<file path="src/rtl/uart_rx_ctrl.sv">
// uart_rx_ctrl -- frame-level controller for the UART receiver.
//
// Detects a start condition on RX_IN and runs the per-bit tick counter that
// drives the external majority-vote sampler. At the end of every bit it
// takes the sampler's Sampled_bit and uses it as the start check, a data
// bit (LSB first), the parity bit or the stop bit. The received byte is
// presented with a one-cycle valid strobe.
//
// Ports
//   Clk          oversampling clock, Prescale ticks per bit
//   Rst          asynchronous, active-low reset
//   RX_IN        serial line, idle high; used for start detection only
//   Prescale     oversampling ratio (even, 8..32), captured at frame start
//   PAR_EN       parity bit present, captured at frame start
//   PAR_TYP      0 = even, 1 = odd parity, captured at frame start
//   Sampled_bit  voted bit value from the data sampler
//   Edge_count   tick index within the current bit, drives the sampler
//   Bit_count    frame bit index: start=0, data=1..DATA_WIDTH, parity, stop
//   P_DATA       last good received byte
//   Data_valid   one-cycle pulse when P_DATA is updated
//   Par_err      one-cycle pulse at frame end on parity mismatch
//   Stp_err      one-cycle pulse at frame end when the stop bit is 0
//   Busy         high whenever a frame is in progress
//
// state    | meaning
// ---------+------------------------------------------------------------
// S_IDLE   | line idle, waiting for RX_IN low
// S_START  | inside the start bit; a high vote at its end is a glitch
// S_DATA   | shifting in DATA_WIDTH data bits, LSB first
// S_PARITY | checking the parity bit against the received data
// S_STOP   | checking the stop bit, then publishing the byte or flags

module uart_rx_ctrl #(
   parameter int DATA_WIDTH = 8,
   parameter int PRESCALE_W = 6
) (
   input  logic                  Clk,
   input  logic                  Rst,
   input  logic                  RX_IN,
   input  logic [PRESCALE_W-1:0] Prescale,
   input  logic                  PAR_EN,
   input  logic                  PAR_TYP,
   input  logic                  Sampled_bit,
   output logic [PRESCALE_W-1:0] Edge_count,
   output logic [3:0]            Bit_count,
   output logic [DATA_WIDTH-1:0] P_DATA,
   output logic                  Data_valid,
   output logic                  Par_err,
   output logic                  Stp_err,
   output logic                  Busy
);

   typedef enum logic [2:0] {
      S_IDLE,
      S_START,
      S_DATA,
      S_PARITY,
      S_STOP
   } state_t;

   localparam logic [3:0] LAST_DATA = 4'(DATA_WIDTH);

   state_t                 state;
   logic [PRESCALE_W-1:0]  pc;
   logic                   pe;
   logic                   pt;
   logic [DATA_WIDTH-1:0]  shift_reg;
   logic                   par_fail;
   logic                   eob;

   assign eob = (Edge_count == (pc - PRESCALE_W'(1)));

   always_ff @(posedge Clk or negedge Rst) begin
      if (!Rst) begin
         state      <= S_IDLE;
         pc         <= '0;
         pe         <= 1'b0;
         pt         <= 1'b0;
         shift_reg  <= '0;
         par_fail   <= 1'b0;
         Edge_count <= '0;
         Bit_count  <= '0;
         P_DATA     <= '0;
         Data_valid <= 1'b0;
         Par_err    <= 1'b0;
         Stp_err    <= 1'b0;
         Busy       <= 1'b0;
      end else begin
         Data_valid <= 1'b0;
         Par_err    <= 1'b0;
         Stp_err    <= 1'b0;

         if (state == S_IDLE) begin
            Edge_count <= '0;
            Bit_count  <= '0;
            if (!RX_IN) begin
               // The detecting edge counts as tick 0 of the start bit, so
               // bit k closes on the edge (k+1)*pc after detection.
               pc       <= Prescale;
               pe       <= PAR_EN;
               pt       <= PAR_TYP;
               par_fail <= 1'b0;
               state    <= S_START;
               Busy     <= 1'b1;
            end
         end else begin
            if (eob) begin
               Edge_count <= '0;
               Bit_count  <= Bit_count + 4'd1;
            end else begin
               Edge_count <= Edge_count + PRESCALE_W'(1);
            end

            if (eob) begin
               case (state)
                  S_START: begin
                     if (Sampled_bit) begin
                        state     <= S_IDLE;
                        Busy      <= 1'b0;
                        Bit_count <= '0;
                     end else begin
                        state <= S_DATA;
                     end
                  end
                  S_DATA: begin
                     shift_reg <= {Sampled_bit, shift_reg[DATA_WIDTH-1:1]};
                     if (Bit_count == LAST_DATA)
                        state <= pe ? S_PARITY : S_STOP;
                  end
                  S_PARITY: begin
                     if (Sampled_bit != ((^shift_reg) ^ pt))
                        par_fail <= 1'b1;
                     state <= S_STOP;
                  end
                  S_STOP: begin
                     state     <= S_IDLE;
                     Busy      <= 1'b0;
                     Bit_count <= '0;
                     Par_err   <= par_fail;
                     Stp_err   <= ~Sampled_bit;
                     if (!par_fail && Sampled_bit) begin
                        P_DATA     <= shift_reg;
                        Data_valid <= 1'b1;
                     end
                  end
                  default: begin
                     state     <= S_IDLE;
                     Busy      <= 1'b0;
                     Bit_count <= '0;
                  end
               endcase
            end
         end
      end
   end

endmodule
</file>
<file path="config.mk">
export PLATFORM = asap7
export DESIGN_NAME = uart_rx_ctrl
export DESIGN_NICKNAME = d
export VERILOG_FILES = /design/src/rtl/uart_rx_ctrl.sv
export SDC_FILE = /design/constraint.sdc
export NUM_CORES = 1
export LEC_CHECK = 0
export BUFFER_PORTS_ARGS = -buffer_cell BUFx2_ASAP7_75t_R
export CORE_ASPECT_RATIO = 1.25
export CORE_MARGIN = 1.5
export CORE_UTILIZATION = 27
export CORNER = TC
export CTS_CLUSTER_SIZE = 12
export DETAILED_ROUTE_END_ITERATION = 8
export MAX_ROUTING_LAYER = M5
export PLACE_DENSITY = 0.52
export SLEW_MARGIN = 25
export SYNTH_ARGS = -nofsm -noshare
export SYNTH_HDL_FRONTEND = slang
export SYNTH_SLANG_ARGS = --single-unit
</file>
<file path="constraint.sdc">
# times in ps, capacitances in fF
create_clock -name Clk -period 410 [get_ports Clk]
set_clock_uncertainty 15 [all_clocks]
set_input_delay 41 -clock Clk [delete_from_list [all_inputs] [get_ports Clk]]
set_output_delay 41 -clock Clk [all_outputs]
set_load 2 [all_outputs]
</file>
<file path="asap7_excerpts/config.mk">
# Some lines of asap7/config.mk
# A value set with ?= is a default, which the design's own settings replace.
export DONT_USE_CELLS          = *x1p*_ASAP7* *xp*_ASAP7*
export DONT_USE_CELLS          += SDF* ICG*
export MIN_ROUTING_LAYER       ?= M2
export MIN_CLK_ROUTING_LAYER   ?= M4
export MAX_ROUTING_LAYER       ?= M7
</file>
<file path="asap7_excerpts/tech.lef">
# Some lines of asap7/lef/asap7_tech_1x_201209.lef
LAYER M1
  TYPE ROUTING ;
  DIRECTION VERTICAL ;
  PITCH 0.036 ;
  WIDTH 0.018 ;
END M1
LAYER M2
  TYPE ROUTING ;
  DIRECTION HORIZONTAL ;
  WIDTH 0.018 ;
  PITCH 0.045 0.036 ;
END M2
LAYER M3
  TYPE ROUTING ;
  DIRECTION VERTICAL ;
  PITCH 0.036 ;
  WIDTH 0.018 ;
END M3
LAYER M4
  TYPE ROUTING ;
  DIRECTION HORIZONTAL ;
  PITCH 0.048 ;
  WIDTH 0.024 ;
END M4
LAYER M5
  TYPE ROUTING ;
  DIRECTION VERTICAL ;
  PITCH 0.048 ;
  WIDTH 0.024 ;
END M5
LAYER M6
  TYPE ROUTING ;
  DIRECTION HORIZONTAL ;
  PITCH 0.064 ;
  WIDTH 0.032 ;
END M6
LAYER M7
  TYPE ROUTING ;
  DIRECTION VERTICAL ;
  PITCH 0.064 ;
  WIDTH 0.032 ;
  TYPE ROUTING ;
  DIRECTION VERTICAL ;
END M7
# Some lines of asap7/lef/asap7sc7p5t_28_R_1x_220121a.lef
SITE asap7sc7p5t
  CLASS CORE ;
  SIZE 0.054 BY 0.270 ;
END asap7sc7p5t
</file>
<file path="asap7_excerpts/setRC.tcl">
# Some lines of asap7/setRC.tcl
# Resistance in kohm and capacitance in fF, per um of wire. Final timing uses extracted values instead.
set_layer_rc -layer M2 -resistance 4.62311E-02 -capacitance 1.84542E-01
set_layer_rc -layer M3 -resistance 3.63251E-02 -capacitance 1.53955E-01
set_layer_rc -layer M4 -resistance 2.03083E-02 -capacitance 1.89434E-01
set_layer_rc -layer M5 -resistance 1.93005E-02 -capacitance 1.71593E-01
set_layer_rc -layer M6 -resistance 1.18619E-02 -capacitance 1.76146E-01
set_layer_rc -layer M7 -resistance 1.25311E-02 -capacitance 1.47030E-01
set_wire_rc -signal -resistance 3.23151E-02 -capacitance 1.73323E-01
set_wire_rc -clock -resistance 5.13971E-02 -capacitance 1.44549E-01
</file>
<file path="asap7_excerpts/cells.lib">
/* An excerpt, not the whole library; the values are those that the flow read. Cells: for some kinds
   of gate, the type with the most instances after synthesis of the first run. It also covers part
   of the worst setup path after layout of the first run. Delay tables are given for some arcs of
   that path, cut to the rows and columns near its slews and loads. Where several tables fit an
   arc's edges, the slowest sets its delay; tables that set no delay on this path are left out. The
   other tables are samples, cut to their first index points. Units and nominal conditions, the same
   in each file, are given once. Everything else is left out. */
/* asap7/lib/NLDM/asap7sc7p5t_AO_RVT_TT_nldm_211120.lib.gz */
library (asap7sc7p5t_AO_RVT_TT_nldm_211120) {
  delay_model : table_lookup;
  capacitive_load_unit (1,ff);
  leakage_power_unit : "1pW";
  time_unit : "1ps";
  voltage_unit : "1V";
  input_threshold_pct_fall : 50;
  input_threshold_pct_rise : 50;
  nom_temperature : 25;
  nom_voltage : 0.7;
  output_threshold_pct_fall : 50;
  output_threshold_pct_rise : 50;
  slew_lower_threshold_pct_fall : 10;
  slew_lower_threshold_pct_rise : 10;
  slew_upper_threshold_pct_fall : 90;
  slew_upper_threshold_pct_rise : 90;
  operating_conditions (PVT_0P7V_25C) {
    process : 1;
    temperature : 25;
    voltage : 0.7;
  }
  lu_table_template (delay_template_7x7_x1) {
    variable_1 : input_net_transition;
    variable_2 : total_output_net_capacitance;
  }
  cell (AOI21x1_ASAP7_75t_R) {
    area : 0.11664;
    leakage_power () {
      value : 126.959;
    }
    pin (Y) {
      direction : output;
      function : "(!A1 * !B) + (!A2 * !B)";
      timing () {
        related_pin : "A1";
        timing_sense : negative_unate;
        timing_type : combinational;
        cell_rise (delay_template_7x7_x1) {
          index_1 ("5, 10, 20, 40");
          index_2 ("0.72, 1.44");
          values ( \
            "9.76198, 12.7172", \
            "11.0027, 13.9756", \
            "13.1862, 16.4899", \
            "16.2676, 20.1967" \
          );
        }
      }
    }
    pin (A1) {
      direction : input;
      capacitance : 1.11252;
    }
    pin (A2) {
      direction : input;
      capacitance : 0.963289;
    }
    pin (B) {
      direction : input;
      capacitance : 1.13437;
    }
  }
}
/* asap7/lib/NLDM/asap7sc7p5t_INVBUF_RVT_TT_nldm_220122.lib.gz */
library (asap7sc7p5t_INVBUF_RVT_TT_nldm_211120) {
  cell (INVx1_ASAP7_75t_R) {
    area : 0.04374;
    leakage_power () {
      value : 51.1588;
    }
    pin (Y) {
      direction : output;
      function : "!A";
    }
    pin (A) {
      direction : input;
      capacitance : 0.619928;
    }
  }
}
/* asap7/lib/NLDM/asap7sc7p5t_SEQ_RVT_TT_nldm_220123.lib */
library (asap7sc7p5t_SEQ_RVT_TT_nldm_220123) {
  lu_table_template (delay_template_7x7) {
    variable_1 : input_net_transition;
    variable_2 : total_output_net_capacitance;
  }
  power_lut_template (passive_power_template_7x1) {
    variable_1 : input_transition_time;
  }
  cell (DFFASRHQNx1_ASAP7_75t_R) {
    area : 0.37908;
    leakage_power () {
      value : 288.555;
    }
    pin (QN) {
      direction : output;
      function : "IQN";
      timing () {
        related_pin : "CLK";
        timing_sense : non_unate;
        timing_type : rising_edge;
        cell_rise (delay_template_7x7) {
          index_1 ("20, 40");
          index_2 ("2.88, 5.76");
          values ( \
            "70.0939, 84.197", \
            "75.668, 89.7751" \
          );
        }
      }
    }
    pin (CLK) {
      direction : input;
      capacitance : 0.462899;
      internal_power () {
        when : "(!D * !RESETN * !SETN * !QN)";
        rise_power (passive_power_template_7x1) {
          index_1 ("5, 10");
          values ( \
            "0.267014, 0.264108" \
          );
        }
      }
    }
    pin (D) {
      direction : input;
      capacitance : 0.561679;
    }
    pin (RESETN) {
      direction : input;
      capacitance : 0.73979;
    }
    pin (SETN) {
      direction : input;
      capacitance : 1.07945;
    }
    ff (IQN,IQNN) {
      clear : "!SETN";
      clocked_on : "CLK";
      next_state : "!D";
      preset : "!RESETN";
    }
  }
}
/* asap7/lib/NLDM/asap7sc7p5t_SIMPLE_RVT_TT_nldm_211120.lib.gz */
library (asap7sc7p5t_SIMPLE_RVT_TT_nldm_211120) {
  lu_table_template (delay_template_7x7_x1) {
    variable_1 : input_net_transition;
    variable_2 : total_output_net_capacitance;
  }
  power_lut_template (power_template_7x7_x1) {
    variable_1 : input_transition_time;
    variable_2 : total_output_net_capacitance;
  }
  cell (AND3x1_ASAP7_75t_R) {
    area : 0.08748;
    leakage_power () {
      value : 100.76;
    }
    pin (Y) {
      direction : output;
      function : "(A * B * C)";
      internal_power () {
        related_pin : "C";
        rise_power (power_template_7x7_x1) {
          index_1 ("5, 10, 20");
          index_2 ("0.72, 1.44, 2.88");
          values ( \
            "0.0961498, 0.100344, 0.104852", \
            "0.092988, 0.09699, 0.101525", \
            "0.0883267, 0.0919577, 0.0942104" \
          );
        }
      }
    }
    pin (A) {
      direction : input;
      capacitance : 0.589755;
    }
    pin (B) {
      direction : input;
      capacitance : 0.553015;
    }
    pin (C) {
      direction : input;
      capacitance : 0.55229;
    }
  }
  cell (AND4x1_ASAP7_75t_R) {
    area : 0.10206;
    pin (Y) {
      direction : output;
      function : "(A * B * C * D)";
      timing () {
        related_pin : "D";
        timing_sense : positive_unate;
        timing_type : combinational;
        cell_rise (delay_template_7x7_x1) {
          index_1 ("20, 40, 80");
          index_2 ("2.88, 5.76");
          values ( \
            "43.1849, 55.4628", \
            "45.865, 58.1706", \
            "50.0161, 62.5208" \
          );
        }
      }
    }
    pin (A) {
      direction : input;
      capacitance : 0.59462;
    }
    pin (B) {
      direction : input;
      capacitance : 0.552521;
    }
    pin (C) {
      direction : input;
      capacitance : 0.549304;
    }
    pin (D) {
      direction : input;
      capacitance : 0.567779;
    }
  }
  cell (NAND2x1_ASAP7_75t_R) {
    area : 0.08748;
    pin (Y) {
      direction : output;
      function : "(!A) + (!B)";
      timing () {
        related_pin : "A";
        timing_sense : negative_unate;
        timing_type : combinational;
        cell_fall (delay_template_7x7_x1) {
          index_1 ("40, 80");
          index_2 ("5.76, 11.52, 23.04");
          values ( \
            "30.6774, 47.2905, 80.2345", \
            "38.1793, 56.6533, 89.7456" \
          );
        }
      }
    }
    pin (A) {
      direction : input;
      capacitance : 0.990183;
    }
    pin (B) {
      direction : input;
      capacitance : 0.990331;
    }
  }
  cell (OR3x1_ASAP7_75t_R) {
    area : 0.08748;
    pin (Y) {
      direction : output;
      function : "(A) + (B) + (C)";
      timing () {
        related_pin : "C";
        timing_sense : positive_unate;
        timing_type : combinational;
        cell_fall (delay_template_7x7_x1) {
          index_1 ("5, 10");
          index_2 ("0.72, 1.44");
          values ( \
            "27.9606, 31.5357", \
            "29.074, 32.6708" \
          );
        }
      }
    }
    pin (A) {
      direction : input;
      capacitance : 0.591509;
    }
    pin (B) {
      direction : input;
      capacitance : 0.553062;
    }
    pin (C) {
      direction : input;
      capacitance : 0.553348;
    }
  }
  cell (XNOR2x2_ASAP7_75t_R) {
    area : 0.16038;
    pin (Y) {
      direction : output;
      function : "(A * B) + (!A * !B)";
      timing () {
        related_pin : "B";
        timing_sense : negative_unate;
        timing_type : combinational;
        when : "!A";
        cell_fall (delay_template_7x7_x1) {
          index_1 ("20, 40");
          index_2 ("1.44, 2.88, 5.76");
          values ( \
            "38.2382, 41.883, 47.8217", \
            "42.1618, 45.8018, 51.7357" \
          );
        }
      }
    }
    pin (A) {
      direction : input;
      capacitance : 0.972655;
    }
    pin (B) {
      direction : input;
      capacitance : 0.940348;
    }
  }
}
</file>
Use of the excerpt's cells after synthesis of the first run
{ "synth_cell_usage": {"columns": ["cell", "count", "area_um2"], "rows": [
  ["DFFASRHQNx1", 42, 15.921],
  ["INVx1", 36, 1.575],
  ["AND3x1", 24, 2.100],
  ["AOI21x1", 17, 1.983],
  ["XNOR2x2", 13, 2.085],
  ["OR3x1", 9, 0.787],
  ["NAND2x1", 6, 0.525],
  ["AND4x1", 5, 0.510],
  ["types not in the excerpt (21)", 65, 6.634],
  ["total", 217, 32.120]
]} }

Cell delays on the worst setup path of the routed design of the first run
Extracted parasitics: loads include the wires, and delays are computed at the effective capacitance, not at the whole load.
{ "layout_path_start": {"kind": "reg-to-reg", "launch_clock_arrival_ps": 57.5} }
{ "layout_path_arcs": {"columns": ["cell", "arc", "edges", "input_wire_delay_ps", "input_slew_ps", "load_fF", "arc_delay_ps"], "rows": [
  ["DFFASRHQNx1", "CLK -> QN", "rise -> rise", 0.0, 26.6, 4.25, 78.4],
  ["AND4x1", "D -> Y", "rise -> rise", 0.4, 52.6, 3.08, 47.9],
  ["XNOR2x2", "B -> Y", "rise -> fall", 0.2, 36.0, 0.63, 39.3],
  ["OR3x1", "C -> Y", "fall -> fall", 0.0, 9.2, 1.17, 31.1],
  ["AOI21x1", "A1 -> Y", "fall -> rise", 0.1, 15.8, 1.24, 14.5],
  ["BUFx6f", "A -> Y", "rise -> rise", 0.1, 19.1, 26.01, 30.7],
  ["NAND2x1", "A -> Y", "rise -> fall", 11.2, 57.6, 9.04, 42.9],
  ["OA21x2", "A2 -> Y", "fall -> fall", 1.0, 72.3, 0.60, 39.1]
]} }
{ "layout_capture": {"t_arrival_ps": 394.6, "t_required_ps": 447.9, "slack_ps": 53.3} }

==> flow_summary.toml, run 1 <==
[run_status]
status = "complete, but fails checks"
violations = "negative hold slack"

[power]
peakVddDrop_mv = 2.72
swShare = 0.380
p_switching_mw = 0.179
powerDensity_mw_per_mm2 = 11700
p_seq_frac = 0.384
p_leak_nw = 28.0
p_clk_frac = 0.178
intPower_mw = 0.291
pwr-share-comb = 0.438

[clock_network]
cts_resized = 0
clk_latency_ps = 58
cts_htree_levels = 2
clk_pin_slew_ps = 27
cts_made_buffers = 5
cts_hold_buf = 6
clock-root-buffer = "BUFx4"
postCtsSetupRepairBufs = 0
cts_num_sinks = 42
cts_buffer_depth = 2
cts_tree = "done"

[layout]
filler_cell_count = 598
drive_above_1_share = 0.271
fin_nets = 314
final_cell_count_no_fill = 391
finish.instance_area_um2 = 40.2
fin_util = 0.348
final_cell_mix = "DFFASRHQNx1, TIEHIx1, BUFx2"
num_antenna_cells = 0
area_growth_pct = 25.0

[critical_path]
r2r_slack_ps = 53
criticalPathCategory = "flop to flop"
startpoint_type = "flop"
reg2reg_to = "P_DATA[7]"
required_ps = 448
cp.arrival_ps = 395
timing.rr.start = "pc[3]"
cp_cell_sequence = "AND4x1 > XNOR2x2 > OR3x1 > AOI21x1 > BUFx6f > NAND2x1 > OA21x2"
end_kind = "flop"
critPathSlowestCell = "DFFASRHQNx1"
ff2ff_path_depth = 7
slowest_delay_ps = 78
path_max_fanout = 34

[die]
start_util = 0.278
die_area_um2 = 194
rows = 44
die_w_um = 12.8
die_h_um = 15.2
boundaryPins = 34
fp.coreArea_um2 = 115

[routing]
drt_wl_total_um = 617
vias = 2149
ant_nets = 0
drt_iter0_drc = 40
drt-vias-per-instance = 5.50
drc = 0
drt-wirelength-per-cell_um = 1.58
firstDrtPassIters = 2

[timing]
slew_viol_final = 0
hold_slack_ps = -1.80
hold_violations = 2
setup_viol_count_final = 0
period_share = 0.870
worst_pin_slew_ps = 188
grt_setup_unrepaired = "false"
finalCriticalPeriod_ps = 357
fmax_mhz = 2800
worst_slack_ps = 53.3
slew_headroom = 0.412
finalSetupTns_ps = 0

[logic_synthesis]
seq_area_frac_synth = 0.496
synth_area_per_cell_um2 = 0.148
ys.warnings.count = 1
synthCells = 217
netlist_area_um2 = 32.1
synth_flop_cell = "DFFASRHQNx1"
ys_ff_latch = 42
post_synth_num_cell_types = 29
synth-async-reset-ratio = 1.00

[global_route]
grt_start_max_net_pins = 43
grt_pass1_vias = 2020
grt_remaining_overflow = 0
grt.total_usage = 0.0513
grt_pass1_wl_um = 975

[place]
place_ws_ps = 60.9
gp_congestion = 0.531
dp_cells = 376
dpl_cell_area_um2 = 38.7
hpwl_um = 458
port_buffers = 33

[run]
maxCapViolations = 0

[hold_path]
hp-class = "input pin to async pin"
==> per-layer routing <==
metal  up-vias  wire (µm)  global-route usage
M2        1210        253              0.0849
M6           0          0                   -
M1         848          -                   -
M3          64        300              0.0771
M4          27         25             0.00853
M5           0         37              0.0228
M7           -          0                   -
==> power by group through the flow <==
stage               clock network (mW)  registers [mW]  logic (mW)
finish                          0.0836           0.180       0.206
global route                    0.0883           0.184       0.217
CTS                             0.0857           0.181       0.207
detailed placement                   0           0.184       0.205
global placement                     0           0.184       0.204
floorplan                            0           0.177       0.176
==> worst max-delay path, delay by kind of cell (launching register included) <==
family          cells  cell delay [ps]
compound gates      2               54
xor+xnor            1               39
buf+inv             1               31
flops               1               78
simple gates        3              122
==> final cells by class <==
cell class / instances / area [µm²] / area share
Multi-Input combinational cell: 132 / 14.1 / 0.350
Clock inverter: 1 / 0.0875 / 0.00218
Clock buffer: 7 / 0.889 / 0.0221
Inverter: 37 / 1.63 / 0.0407
Tap cell: 88 / 2.57 / 0.0639
Timing Repair Buffer: 42 / 3.15 / 0.0784
Tie cell: 42 / 1.84 / 0.0458
Sequential cell: 42 / 15.9 / 0.397
==> worst max path at each step <==
stage	from	endpoint	slack, ps	depth (start not counted)
5_1_grt	pc[1]	P_DATA[7]	47	7
3_3_place_gp	pc[1]	P_DATA[4]	62	7
2_1_floorplan	pc[3]	par_fail	72	7
4_1_cts	pc[1]	P_DATA[7]	59	7
3_5_place_dp	pc[1]	P_DATA[2]	61	7
6_report	pc[3]	P_DATA[7]	53	7
==> synthesized netlist by cell type, drive strengths merged, types with 2 or more instances <==
cell	n	area (µm²)
AND2	6	0.525
AND3	24	2.10
AND4	5	0.510
AND5	3	0.350
AO21	15	1.33
AO221	2	0.292
AO32	2	0.233
AOI21	17	1.98
BUF	5	0.452
DFFASRHQN	42	15.9
INV	37	1.63
NAND2	6	0.525
NAND3	2	0.321
NOR2	12	1.05
OA21	4	0.408
OA211	3	0.350
OR3	9	0.787
OR4	2	0.204
XNOR2	14	2.26
XOR2	3	0.481
==> cells by family (layout without fill, tap and decap cells) <==
logic type | after synthesis | count (layout) | synth area share
flops | 42 | 42 | 0.496
compound gates | 44 | 44 | 0.147
other cells | 1 | 42 | 0.00136
buf+inv | 42 | 87 | 0.0649
simple gates | 71 | 71 | 0.206
xor+xnor | 17 | 17 | 0.0853
==> stage by stage <==
step           hold WS [ps]  power (mW)
2_1_floorplan          4.84       0.353
3_3_place_gp           43.4       0.388
3_5_place_dp           43.9       0.389
4_1_cts               0.173       0.473
5_1_grt               0.796       0.489
6_report              -1.80       0.470
Note: power is estimated with default switching activity, not from simulation.
==> run 2, diff against run 1 <==
--- a/config.mk
+++ b/config.mk
@@ -10,6 +10,7 @@
 export CORE_MARGIN = 1.5
 export CORE_UTILIZATION = 27
 export CORNER = TC
+export CTS_BUF_LIST = BUFx4_ASAP7_75t_R BUFx8_ASAP7_75t_R
 export CTS_CLUSTER_SIZE = 12
 export DETAILED_ROUTE_END_ITERATION = 8
 export MAX_ROUTING_LAYER = M5
==> flow_summary.toml, run 2 (synthesis results as in run 1) <==
[run_status]
status = "complete, but fails checks"
violations = "negative hold slack"

[power]
p_switching_mw = 0.178
p_leak_nw = 27.6
powerDensity_mw_per_mm2 = 11500
peakVddDrop_mv = 2.31
pwr-share-comb = 0.447
p_clk_frac = 0.160
intPower_mw = 0.281
p_seq_frac = 0.392
swShare = 0.387

[global_route]
grt_remaining_overflow = 0
grt_pass1_vias = 2017
grt.total_usage = 0.0512
grt_pass1_wl_um = 974
grt_start_max_net_pins = 43

[timing]
hold_violations = 2
slew_viol_final = 0
worst_slack_ps = 52.4
period_share = 0.872
finalSetupTns_ps = 0
fmax_mhz = 2800
finalCriticalPeriod_ps = 358
grt_setup_unrepaired = "false"
hold_slack_ps = -1.85
slew_headroom = 0.413
worst_pin_slew_ps = 188
setup_viol_count_final = 0

[routing]
drt_iter0_drc = 35
drt-vias-per-instance = 5.51
drt-wirelength-per-cell_um = 1.58
firstDrtPassIters = 2
ant_nets = 0
drc = 0
drt_wl_total_um = 615
vias = 2148

[critical_path]
cp.arrival_ps = 395
cp_cell_sequence = "AND4x1 > XNOR2x2 > OR3x1 > AOI21x1 > BUFx6f > NAND2x1 > OA21x2"
path_buf_inv = 1
critPathTopFamily = "simple AND/OR/NAND/NOR gates"
path_max_fanout = 34
criticalPathCategory = "flop to flop"
startpoint_type = "flop"
end_kind = "flop"
slowest_delay_ps = 78
required_ps = 448
critPathSlowestCell = "DFFASRHQNx1"

[layout]
fin_nets = 313
fin_util = 0.346
finish.instance_area_um2 = 39.9
area_growth_pct = 24.3
num_antenna_cells = 0
filler_cell_count = 603
drive_above_1_share = 0.268
final_cell_mix = "DFFASRHQNx1, TIEHIx1, BUFx2"

[place]
hpwl_um = 458
dpl_cell_area_um2 = 38.7
place_ws_ps = 60.9
port_buffers = 33
gp_congestion = 0.531

[clock_network]
clock-root-buffer = "BUFx4"
cts_resized = 0
cts_num_sinks = 42
postCtsSetupRepairBufs = 0
cts_made_buffers = 5
clk_latency_ps = 57
cts_buffer_depth = 2
cts_hold_buf = 6
cts_htree_levels = 2
cts_tree = "done"
clk_pin_slew_ps = 24

[die]
boundaryPins = 34
die_h_um = 15.2
die_w_um = 12.8
rows = 44
fp.coreArea_um2 = 115
die_area_um2 = 194
start_util = 0.278

[hold_path]
hp-class = "input pin to async pin"

[run]
maxCapViolations = 0
## run 2: worst reg2reg max path: stages (launching register included)
cell,delay (ps)
DFFASRHQNx1,78
AND4x1,50
XNOR2x2,40
OR3x1,31
AOI21x1,15
BUFx6f,31
NAND2x1,55
OA21x2,40
## run 2: layout make-up
type | count | area [µm²] | area share
clock buffer | 6 | 0.685 | 0.0172
clock inverter | 2 | 0.146 | 0.00365
inverter | 37 | 1.63 | 0.0409
multi-input combinational | 132 | 14.1 | 0.352
sequential | 42 | 15.9 | 0.399
tap | 88 | 2.57 | 0.0643
tie | 42 | 1.84 | 0.0460
timing repair buffer | 41 | 3.08 | 0.0770
## run 2: path summary, 6_finish.rpt
path                            cells after the start        start        end  slack, ps
worst min-delay path                                1          Rst      pc[5]         -2
worst max register to register                      7        pc[1]  P_DATA[7]         52
max in group asynchronous                           1          Rst  P_DATA[7]        343
worst max-delay path                                7        pc[1]  P_DATA[7]         52
min in group Clk                                    3  Prescale[2]      pc[2]          2
worst min register to register                      1    P_DATA[6]  P_DATA[6]         42
## run 2: metal layers
| layer | global-route usage | wire length, µm |
|---|---|---|
| M7 | - | 0 |
| M4 | 0.00853 | 27 |
| M2 | 0.0854 | 253 |
| M3 | 0.0767 | 296 |
| M5 | 0.0222 | 37 |
| M6 | - | 0 |
## run 2: per-stage QoR
stage,instances,total power [mW]
2_1_floorplan,258,0.353
3_3_place_gp,376,0.388
3_5_place_dp,376,0.389
4_1_cts,390,0.464
5_1_grt,390,0.479
6_report,390,0.459
## run 2: power groups by stage
stage | sequential (mW) | clock [mW] | combinational (mW)
2_1_floorplan | 0.177 | 0 | 0.176
3_3_place_gp | 0.184 | 0 | 0.204
3_5_place_dp | 0.184 | 0 | 0.205
4_1_cts | 0.181 | 0.0761 | 0.207
5_1_grt | 0.184 | 0.0787 | 0.216
6_report | 0.180 | 0.0737 | 0.205
==> run 3, diff against run 2 <==
--- a/config.mk
+++ b/config.mk
@@ -6,7 +6,6 @@
 export NUM_CORES = 1
 export LEC_CHECK = 0
 export BUFFER_PORTS_ARGS = -buffer_cell BUFx2_ASAP7_75t_R
-export CORE_ASPECT_RATIO = 1.25
 export CORE_MARGIN = 1.5
 export CORE_UTILIZATION = 27
 export CORNER = TC
==> flow_summary.toml, run 3 (synthesis results as in run 1) <==
[run_status]
status = "complete, but fails checks"
violations = "negative hold slack"

[clock_network]
postCtsSetupRepairBufs = 0
cts_htree_levels = 2
cts_made_buffers = 5
cts_buffer_depth = 2
cts_num_sinks = 42
cts_resized = 0
clock-root-buffer = "BUFx4"
clk_pin_slew_ps = 26
cts_tree = "done"
clk_latency_ps = 58

[critical_path]
end_kind = "flop"
cp.arrival_ps = 411
required_ps = 449
criticalPathCategory = "flop to flop"
cp_cell_sequence = "AND4x1 > XNOR2x2 > OR3x1 > AOI21x1 > BUFx6f > NAND2x1 > OA21x2"
ff2ff_path_depth = 7
slowest_delay_ps = 77
r2r_slack_ps = 38
critPathSlowestCell = "DFFASRHQNx1"
reg2reg_to = "P_DATA[7]"
timing.rr.start = "pc[1]"
startpoint_type = "flop"
critPathCapture = "P_DATA[7]"
path_max_fanout = 17
startpoint = "pc[1]"

[layout]
filler_cell_count = 578
fin_nets = 316
fin_util = 0.348
register_area_um2 = 15.9
final_cell_mix = "DFFASRHQNx1, TIEHIx1, BUFx2"
area_growth_pct = 23.9
finish.instance_area_um2 = 39.8
drive_above_1_share = 0.275
multi_input_area_um2 = 14.1
num_antenna_cells = 0

[die]
start_util = 0.281
die_w_um = 13.9
fp.coreArea_um2 = 114
die_area_um2 = 193
rows = 39
die_h_um = 13.9
boundaryPins = 34

[routing]
drt-wirelength-per-cell_um = 1.59
drt_wl_total_um = 609
drt-vias-per-instance = 5.72
ant_nets = 0
firstDrtPassIters = 3
vias = 2190
drc = 0
drt_iter0_drc = 60

[power]
intPower_mw = 0.276
swShare = 0.393
p_seq_frac = 0.393
p_leak_nw = 27.9
pwr-share-comb = 0.456
p_switching_mw = 0.179
peakVddDrop_mv = 3.73
powerDensity_mw_per_mm2 = 11400
p_clk_frac = 0.151

[global_route]
grt.total_usage = 0.0514
grt_start_max_net_pins = 43
grt_pass1_vias = 2001
grt_pass1_wl_um = 975
grt_remaining_overflow = 0

[hold_path]
hp-class = "input pin to async pin"

[timing]
worst_pin_slew_ps = 201
period_share = 0.908
setup_viol_count_final = 0
slew_viol_final = 0
hold_violations = 14
hold_slack_ps = -2.97
fmax_mhz = 2690
finalSetupTns_ps = 0
finalCriticalPeriod_ps = 372
slew_headroom = 0.373
worst_slack_ps = 37.6
grt_setup_unrepaired = "false"

[place]
gp_congestion = 0.541
hpwl_um = 459
port_buffers = 33
dpl_cell_area_um2 = 38.5
place_ws_ps = 39.2

[run]
maxCapViolations = 0
-- run 3: changes by cell type in the layout (fill, tap and decap cells not counted) --
cell,delta
INVx4,+1
BUFx3,+1
BUFx8,-1
INVx3,+1
BUFx2,+2
INVx2,-1
-- run 3: what timing repair did --
action	CTS	global route
endpoints found under the setup margin	0	0
hold endpoints to repair	6	2
hold buffers	6	2
-- run 3: cell type report --
class | instances | area share
Sequential cell | 42 | 0.400
Multi-Input combinational cell | 132 | 0.353
Timing Repair Buffer | 44 | 0.0832
Tap cell | 78 | 0.0571
Tie cell | 42 | 0.0462
Inverter | 37 | 0.0410
Clock buffer | 5 | 0.0128
Clock inverter | 3 | 0.00623
-- run 3: worst min-delay path by stage --
stage,from,endpoint,slack (ps),depth (start not counted)
finish,Rst,Bit_count[3],-3,1
global route,PAR_TYP,pt,0.3,3
CTS,Prescale[0],pc[0],0.9,3
detailed placement,P_DATA[5],P_DATA[5],43,1
global placement,P_DATA[6],P_DATA[6],44,1
floorplan,Rst,Bit_count[0],5,0
-- run 3: stage by stage --
step / power (mW) / cells
final: 0.455 / 383
after floorplan: 0.353 / 258
after global routing: 0.475 / 383
after global placement: 0.387 / 367
after CTS: 0.459 / 381
after detailed placement: 0.389 / 367
-- run 3: power by group through the flow --
stage	logic [mW]	registers, mW	clock network (mW)
finish	0.207	0.179	0.0686
CTS	0.209	0.179	0.0709
global placement	0.205	0.182	0
detailed placement	0.207	0.182	0
global route	0.219	0.181	0.0751
floorplan	0.176	0.177	0
-- run 3: metal layers --
layer / vias to the layer above / wire length (µm) / GRT usage / part of all wire
M3: 80 / 284 / 0.0715 / 0.47
M4: 29 / 33 / 0.0140 / 0.054
M1: 851 / - / - / -
M2: 1230 / 257 / 0.0897 / 0.42
M5: 0 / 32 / 0.0198 / 0.053
M7: - / 0 / - / 0
M6: 0 / 0 / - / 0
-- run 3: critical path, delay by kind of cell (launching register included) --
| family | cells | cell delay (ps) |
|---|---|---|
| XOR/XNOR | 1 | 40 |
| AND/OR/NAND/NOR | 3 | 118 |
| buffers and inverters | 1 | 36 |
| AO/OA/AOI/OAI | 2 | 76 |
| flip-flops | 1 | 77 |
